**src/rtl/hex_parse_pkg.sv**
```systemverilog
// -----------------------------------------------------------------------------
// hex_parse_pkg
// Shared definitions for the ASCII hex token parser:
//   - parser FSM state encoding
//   - character-class enum produced by the classifier
//   - ASCII constants for the separators and the hex-digit range bounds
// -----------------------------------------------------------------------------
package hex_parse_pkg;

   typedef enum logic [1:0] {
      S_IDLE    = 2'd0,
      S_TOKEN   = 2'd1,
      S_DISCARD = 2'd2
   } state_e;

   typedef enum logic [1:0] {
      CLS_DIGIT = 2'd0,
      CLS_SEP   = 2'd1,
      CLS_BAD   = 2'd2
   } char_class_e;

   // Separators
   localparam logic [7:0] ASC_CR    = 8'h0D;
   localparam logic [7:0] ASC_LF    = 8'h0A;
   localparam logic [7:0] ASC_SPACE = 8'h20;
   localparam logic [7:0] ASC_COMMA = 8'h2C;

   // Hex digit range bounds
   localparam logic [7:0] ASC_0    = 8'h30;
   localparam logic [7:0] ASC_9    = 8'h39;
   localparam logic [7:0] ASC_UC_A = 8'h41;
   localparam logic [7:0] ASC_UC_F = 8'h46;
   localparam logic [7:0] ASC_LC_A = 8'h61;
   localparam logic [7:0] ASC_LC_F = 8'h66;

   function automatic logic is_separator(input logic [7:0] b);
      return (b == ASC_CR) || (b == ASC_LF) || (b == ASC_SPACE) || (b == ASC_COMMA);
   endfunction

endpackage

```
**src/rtl/ascii_hex_classify.sv**
```systemverilog
// -----------------------------------------------------------------------------
// ascii_hex_classify
// Purely combinational classifier for one received ASCII byte.
// Ports:
//   rx_byte_i  in  8  byte to classify
//   cls_o      out    CLS_DIGIT / CLS_SEP / CLS_BAD
//   value_o    out 4  nibble value for CLS_DIGIT, 0 otherwise
// -----------------------------------------------------------------------------
module ascii_hex_classify
   import hex_parse_pkg::*;
(
   input  logic [7:0]  rx_byte_i,
   output char_class_e cls_o,
   output logic [3:0]  value_o
);

   always_comb begin
      cls_o   = CLS_BAD;
      value_o = 4'd0;
      if ((rx_byte_i >= ASC_0) && (rx_byte_i <= ASC_9)) begin
         cls_o   = CLS_DIGIT;
         // '0'..'9' are 0x30..0x39, so the low nibble is the value
         value_o = rx_byte_i[3:0];
      end else if (((rx_byte_i >= ASC_UC_A) && (rx_byte_i <= ASC_UC_F)) ||
                   ((rx_byte_i >= ASC_LC_A) && (rx_byte_i <= ASC_LC_F))) begin
         cls_o   = CLS_DIGIT;
         // 'A'/'a' have low nibble 1, so adding 9 maps them onto 10..15
         value_o = rx_byte_i[3:0] + 4'd9;
      end else if (is_separator(rx_byte_i)) begin
         cls_o   = CLS_SEP;
      end
   end

endmodule

```
**src/rtl/ascii_hex_parser.sv**
```systemverilog
// -----------------------------------------------------------------------------
// ascii_hex_parser
// Turns a stream of UART-received ASCII bytes into nibble / terminator beats
// for hex_shifter, limits token length, counts errors and optionally echoes
// every received byte back to the UART transmitter.
// Ports:
//   clk_60mhz   in   1          system clock
//   rst_n       in   1          asynchronous active-low reset
//   rx_data     in   8          byte from UART receiver
//   rx_done     in   1          strobe, rx_data valid this cycle
//   nib_data    out  4          nibble value (0 on terminator beats)
//   nib_valid   out  1          one-cycle beat
//   char_check  out  1          beat is a token terminator
//   digit_cnt   out  3          digits in current token
//   err_pulse   out  1          invalid character or digit overflow
//   err_cnt     out  ERR_CNT_W  saturating error count
//   echo_data   out  8          byte to echo
//   echo_valid  out  1          echo request, held until accepted
//   echo_ready  in   1          transmitter accepts echo
// -----------------------------------------------------------------------------
module ascii_hex_parser
   import hex_parse_pkg::*;
#(
   parameter int MAX_DIGITS = 6,
   parameter bit ECHO_EN    = 1'b1,
   parameter int ERR_CNT_W  = 8
) (
   input  logic                 clk_60mhz,
   input  logic                 rst_n,
   input  logic [7:0]           rx_data,
   input  logic                 rx_done,
   output logic [3:0]           nib_data,
   output logic                 nib_valid,
   output logic                 char_check,
   output logic [2:0]           digit_cnt,
   output logic                 err_pulse,
   output logic [ERR_CNT_W-1:0] err_cnt,
   output logic [7:0]           echo_data,
   output logic                 echo_valid,
   input  logic                 echo_ready
);

   localparam logic [2:0] MAX_CNT = 3'(MAX_DIGITS);

   char_class_e cls;
   logic [3:0]  cls_value;

   state_e                 state_q,      state_d;
   logic [2:0]             digit_cnt_q,  digit_cnt_d;
   logic [3:0]             nib_data_q,   nib_data_d;
   logic                   nib_valid_q,  nib_valid_d;
   logic                   char_check_q, char_check_d;
   logic                   err_pulse_q,  err_pulse_d;
   logic [ERR_CNT_W-1:0]   err_cnt_q,    err_cnt_d;

   ascii_hex_classify u_classify (
      .rx_byte_i (rx_data),
      .cls_o     (cls),
      .value_o   (cls_value)
   );

   // Next-state and beat generation; everything holds unless rx_done is high.
   always_comb begin
      state_d      = state_q;
      digit_cnt_d  = digit_cnt_q;
      nib_data_d   = 4'd0;
      nib_valid_d  = 1'b0;
      char_check_d = 1'b0;
      err_pulse_d  = 1'b0;

      if (rx_done) begin
         case (state_q)
            S_IDLE: begin
               case (cls)
                  CLS_DIGIT: begin
                     nib_valid_d = 1'b1;
                     nib_data_d  = cls_value;
                     digit_cnt_d = 3'd1;
                     state_d     = S_TOKEN;
                  end
                  CLS_SEP: begin
                     // leading / repeated separators produce nothing
                  end
                  default: begin
                     err_pulse_d = 1'b1;
                     state_d     = S_DISCARD;
                  end
               endcase
            end

            S_TOKEN: begin
               case (cls)
                  CLS_DIGIT: begin
                     if (digit_cnt_q < MAX_CNT) begin
                        nib_valid_d = 1'b1;
                        nib_data_d  = cls_value;
                        digit_cnt_d = digit_cnt_q + 3'd1;
                     end else begin
                        // overflow: token is too long, drop rest of it
                        err_pulse_d = 1'b1;
                        state_d     = S_DISCARD;
                     end
                  end
                  CLS_SEP: begin
                     nib_valid_d  = 1'b1;
                     char_check_d = 1'b1;
                     digit_cnt_d  = 3'd0;
                     state_d      = S_IDLE;
                  end
                  default: begin
                     err_pulse_d = 1'b1;
                     state_d     = S_DISCARD;
                  end
               endcase
            end

            S_DISCARD: begin
               if (cls == CLS_SEP) begin
                  // terminator lets downstream close any partial token
                  nib_valid_d  = 1'b1;
                  char_check_d = 1'b1;
                  digit_cnt_d  = 3'd0;
                  state_d      = S_IDLE;
               end
            end

            default: begin
               state_d     = S_IDLE;
               digit_cnt_d = 3'd0;
            end
         endcase
      end
   end

   // Saturating error counter, advanced together with err_pulse.
   always_comb begin
      err_cnt_d = err_cnt_q;
      if (err_pulse_d && (err_cnt_q != {ERR_CNT_W{1'b1}})) begin
         err_cnt_d = err_cnt_q + 1'b1;
      end
   end

   always_ff @(posedge clk_60mhz or negedge rst_n) begin
      if (!rst_n) begin
         state_q      <= S_IDLE;
         digit_cnt_q  <= 3'd0;
         nib_data_q   <= 4'd0;
         nib_valid_q  <= 1'b0;
         char_check_q <= 1'b0;
         err_pulse_q  <= 1'b0;
         err_cnt_q    <= '0;
      end else begin
         state_q      <= state_d;
         digit_cnt_q  <= digit_cnt_d;
         nib_data_q   <= nib_data_d;
         nib_valid_q  <= nib_valid_d;
         char_check_q <= char_check_d;
         err_pulse_q  <= err_pulse_d;
         err_cnt_q    <= err_cnt_d;
      end
   end

   assign nib_data   = nib_data_q;
   assign nib_valid  = nib_valid_q;
   assign char_check = char_check_q;
   assign digit_cnt  = digit_cnt_q;
   assign err_pulse  = err_pulse_q;
   assign err_cnt    = err_cnt_q;

   if (ECHO_EN) begin : g_echo
      logic [7:0] echo_data_q,  echo_data_d;
      logic       echo_valid_q, echo_valid_d;

      // A new byte always wins: it overwrites an unaccepted one and keeps
      // echo_valid high even when the old byte is accepted this cycle.
      always_comb begin
         echo_data_d  = echo_data_q;
         echo_valid_d = echo_valid_q;
         if (rx_done) begin
            echo_data_d  = rx_data;
            echo_valid_d = 1'b1;
         end else if (echo_valid_q && echo_ready) begin
            echo_valid_d = 1'b0;
         end
      end

      always_ff @(posedge clk_60mhz or negedge rst_n) begin
         if (!rst_n) begin
            echo_data_q  <= 8'd0;
            echo_valid_q <= 1'b0;
         end else begin
            echo_data_q  <= echo_data_d;
            echo_valid_q <= echo_valid_d;
         end
      end

      assign echo_data  = echo_data_q;
      assign echo_valid = echo_valid_q;
   end else begin : g_no_echo
      logic unused_echo_ready;
      assign unused_echo_ready = echo_ready;
      assign echo_data  = 8'd0;
      assign echo_valid = 1'b0;
   end

endmodule

```
**config.mk**
```make
export PLATFORM = ihp-sg13g2
export DESIGN_NAME = ascii_hex_parser
export DESIGN_NICKNAME = d
export VERILOG_FILES = /design/src/rtl/hex_parse_pkg.sv /design/src/rtl/ascii_hex_classify.sv /design/src/rtl/ascii_hex_parser.sv
export SDC_FILE = /design/constraint.sdc
export NUM_CORES = 1
export LEC_CHECK = 0
export ABC_AREA = 0
export BUFFER_PORTS_ARGS = -buffer_cell sg13g2_buf_2
export CAP_MARGIN = 20
export CORE_MARGIN = 18
export CORE_UTILIZATION = 53
export DETAILED_ROUTE_END_ITERATION = 10
export GPL_ROUTABILITY_DRIVEN = 0
export PLACE_DENSITY_LB_ADDON = 0.2
export SLEW_MARGIN = 20
export SYNTH_ARGS = -nofsm -noshare
export SYNTH_HDL_FRONTEND = slang
export SYNTH_SLANG_ARGS = --single-unit
```
**constraint.sdc**
```tcl
create_clock -name clk_60mhz -period 1.9 [get_ports clk_60mhz]
set_input_delay 0.38 -clock clk_60mhz [delete_from_list [all_inputs] [get_ports clk_60mhz]]
set_output_delay 0.38 -clock clk_60mhz [all_outputs]
set_load 0.01 [all_outputs]
```
==> flow_summary.json <==
{
  "die_w_microns": 107,
  "dp_slack_ns": 0.165,
  "irDropWorstVdd_mv": 5.00,
  "setup_ws_ns": 0.369,
  "finalCritPeriodShare": 0.806,
  "antenna_cells": 0,
  "cpPeakStageDelay_ns": 0.21,
  "postRouteAntennaNets": 0,
  "setup_violations": 0,
  "critPathArrivalTime_ns": 1.61,
  "drc": 0,
  "slowest_stage": "or4_1",
  "avgSynthCellArea_sq_um": 17.6,
  "endpoint_kind": "register",
  "ys_ff_latch": 29,
  "clk_path_buf_depth": 2,
  "start_kind": "input port",
  "drv_fanout": 0,
  "status": "completed",
  "min_from": "err_cnt[4]$_DFFE_PN0P_",
  "rows": 18,
  "rsz0062_at_grt": "no",
  "post-route-min-period_ns": 1.53,
  "fin_area_sq_um": 3210,
  "crit_type": "input port to register",
  "synth_area_sq_um": 2670,
  "reg2reg_to": "err_cnt[3]$_DFFE_PN0P_",
  "first_global_vias": 1314,
  "cp-startpoint": "rx_data[1]",
  "drive_gt1_frac": 0.238,
  "ys_warn_count": 1,
  "cts.sinks": 29,
  "ctsResizeCount": 0,
  "yosysUniqueCellTypes": 27,
  "synth_ff_type": "dfrbpq_1",
  "die_area_sq_um": 11400,
  "placedInstanceArea_sq_um": 3060,
  "required_ns": 1.98,
  "tap_cells": 0,
  "cp_max_fo": 8,
  "finalMaxSlewViolations": 0,
  "place_hpwl_mm": 4.01,
  "globalRouteOverflowTotal": 0,
  "regToRegSetupSlack_ns": 0.64,
  "worst_hold_path.num_cells": 2,
  "cts_hold_buf": 0,
  "r2r-start": "digit_cnt[1]$_DFFE_PN0P_",
  "antenna_found_initial": 0,
  "post_drt_wl_per_cell_microns": 24.5,
  "min_path_type": "register to register",
  "vias": 1321,
  "max_cap_violations": 0,
  "fin_nets": 221,
  "p_leak_nw": 116,
  "max_slew_margin": 0.851,
  "grt_max_degree": 9,
  "path_cells": "buf_2, or4_1, nand4_1, a221oi_1, a221oi_1, buf_1, buf_1, nand4_1, a22oi_1",
  "dr.pass1.iters": 4,
  "finalHoldViolCount": 0,
  "cts_max_level": 3,
  "vias_per_cell": 6.29,
  "grt_pass1_wl_mm": 8.16,
  "fin_skew_ns": 0.00427,
  "fmax_mhz": 653,
  "post-cts-setup-buffers": 0,
  "die_h_microns": 107,
  "yosysSeqAreaShare": 0.532,
  "initial_core_util": 0.556,
  "clk_pin_slew_worst_paths_ns": 0.04,
  "synthesis.nets": 164,
  "whs_endpoint": "err_cnt[4]$_DFFE_PN0P_",
  "cts_tree": "done",
  "ff2ff_path_depth": 6,
  "area_delta_synth_final_pct": 20.2,
  "clkLatencyLatePin_ns": 0.21,
  "synthesis.instances": 152,
  "totalWireLength_mm": 5.14,
  "numCtsBuffers": 9,
  "drtIter0Drc": 88,
  "io_pins": 39,
  "io_buffers": 38,
  "worst_pin_slew_ns": 0.374,
  "setup-tns-final_ns": 0,
  "cts_root_buf": "buf_4",
  "groute.usage.overall": 0.0679,
  "core-area_sq_um": 4800,
  "power_density_nw_per_um2": 509
}
[per-layer routing]
| metal | GRT usage | vias up | routed length (microns) |
|---|---|---|---|
| Metal2 | 0.181 | 592 | 2660 |
| Metal5 | 0 | - | 0 |
| Metal3 | 0.0977 | 55 | 2200 |
| Metal1 | - | 674 | - |
| Metal4 | 0.00302 | 0 | 288 |
[metrics by stage]
step / power (mW) / hold WS, ns / cells / utilization
floorplan: 1.18 / 0.296 / 152 / -
global placement: 1.31 / 0.284 / 198 / 0.638
detailed placement: 1.32 / 0.289 / 198 / 0.638
CTS: 1.65 / 0.300 / 210 / 0.669
global route: 1.72 / 0.335 / 210 / 0.669
finish: 1.63 / 0.294 / 210 / 0.669
[registers in the layout, summed over array words and instances (netlist names)]
signal,cells
echo_data,8
err_cnt,8
nib_data,4
digit_cnt,3
state_q,2
char_check,1
echo_valid,1
err_pulse,1
nib_valid,1
[how the worst max path moves through the flow]
| stage | slack, ns | depth (start not counted) | end |
|---|---|---|---|
| after floorplan | 0.45 | 7 | err_cnt[2]$_DFFE_PN0P_ |
| after global placement | 0.26 | 9 | err_cnt[3]$_DFFE_PN0P_ |
| after detailed placement | 0.17 | 9 | err_cnt[3]$_DFFE_PN0P_ |
| after CTS | 0.38 | 9 | err_cnt[3]$_DFFE_PN0P_ |
| after global routing | 0.29 | 9 | err_cnt[3]$_DFFE_PN0P_ |
| final | 0.37 | 9 | err_cnt[3]$_DFFE_PN0P_ |
[where the power goes]
part	internal (mW)	switching, mW	total [mW]
Combinational	0.135	0.147	0.282
Clock	0.177	0.145	0.322
Sequential	0.965	0.0646	1.03
[cells by family (layout without fill, tap and decap cells)]
logic type | after synthesis | in the layout | share of synthesized area
buffers and inverters | 19 | 77 | 0.0469
AO/OA/AOI/OAI | 31 | 31 | 0.116
AND/OR/NAND/NOR | 57 | 57 | 0.203
multiplexers | 11 | 11 | 0.0747
XOR/XNOR | 5 | 5 | 0.0272
flip-flops | 29 | 29 | 0.532
[critical path: cells and delay by family]
| family | cells | cell delay (ns) |
|---|---|---|
| and+or+nand+nor | 3 | 0.39 |
| AOI/OAI and AO/OA | 3 | 0.44 |
| buffers and inverters | 3 | 0.39 |
[cells in the mapped netlist, types with 3 or more instances]
library cell	instances	area, sq um
o21ai_1	9	81.6
nor2b_1	5	45.4
a22oi_1	4	43.4
mux2_1	11	200
nor2_1	8	58.1
nand2_1	5	36.3
and2_1	6	54.4
a21o_1	3	38.1
nand2b_1	4	36.3
nand3_1	9	81.6
nand4_1	10	109
a21oi_1	13	118
dfrbpq_1	29	1420
xor2_1	3	43.5
buf_1	5	36.3
inv_1	12	65.3
[layout by cell type, fill, tap and decap left out]
master,n
xor2_1,3
o21ai_1,9
inv_1,15
and4_1,1
a21o_1,3
a221oi_1,2
buf_4,9
nor4_1,1
nand4_1,10
nand2_2,2
nand2b_1,4
nor3_1,1
nand2_1,5
nor2_1,8
xnor2_1,2
or4_1,2
a22oi_1,4
dfrbpq_1,29
nand3_1,9
and3_1,2
nor2b_1,5
nor2_2,1
buf_1,15
buf_2,38
and2_1,6
a21oi_1,13
mux2_1,11
[cell type report]
class,instances,area (sq um)
Fill cell,251,1590
Sequential cell,29,1420
Multi-Input combinational cell,104,1120
Timing Repair Buffer,53,454
Clock buffer,9,131
Inverter,12,65.3
Clock inverter,3,16.3
(Power assumes the default switching activity.)
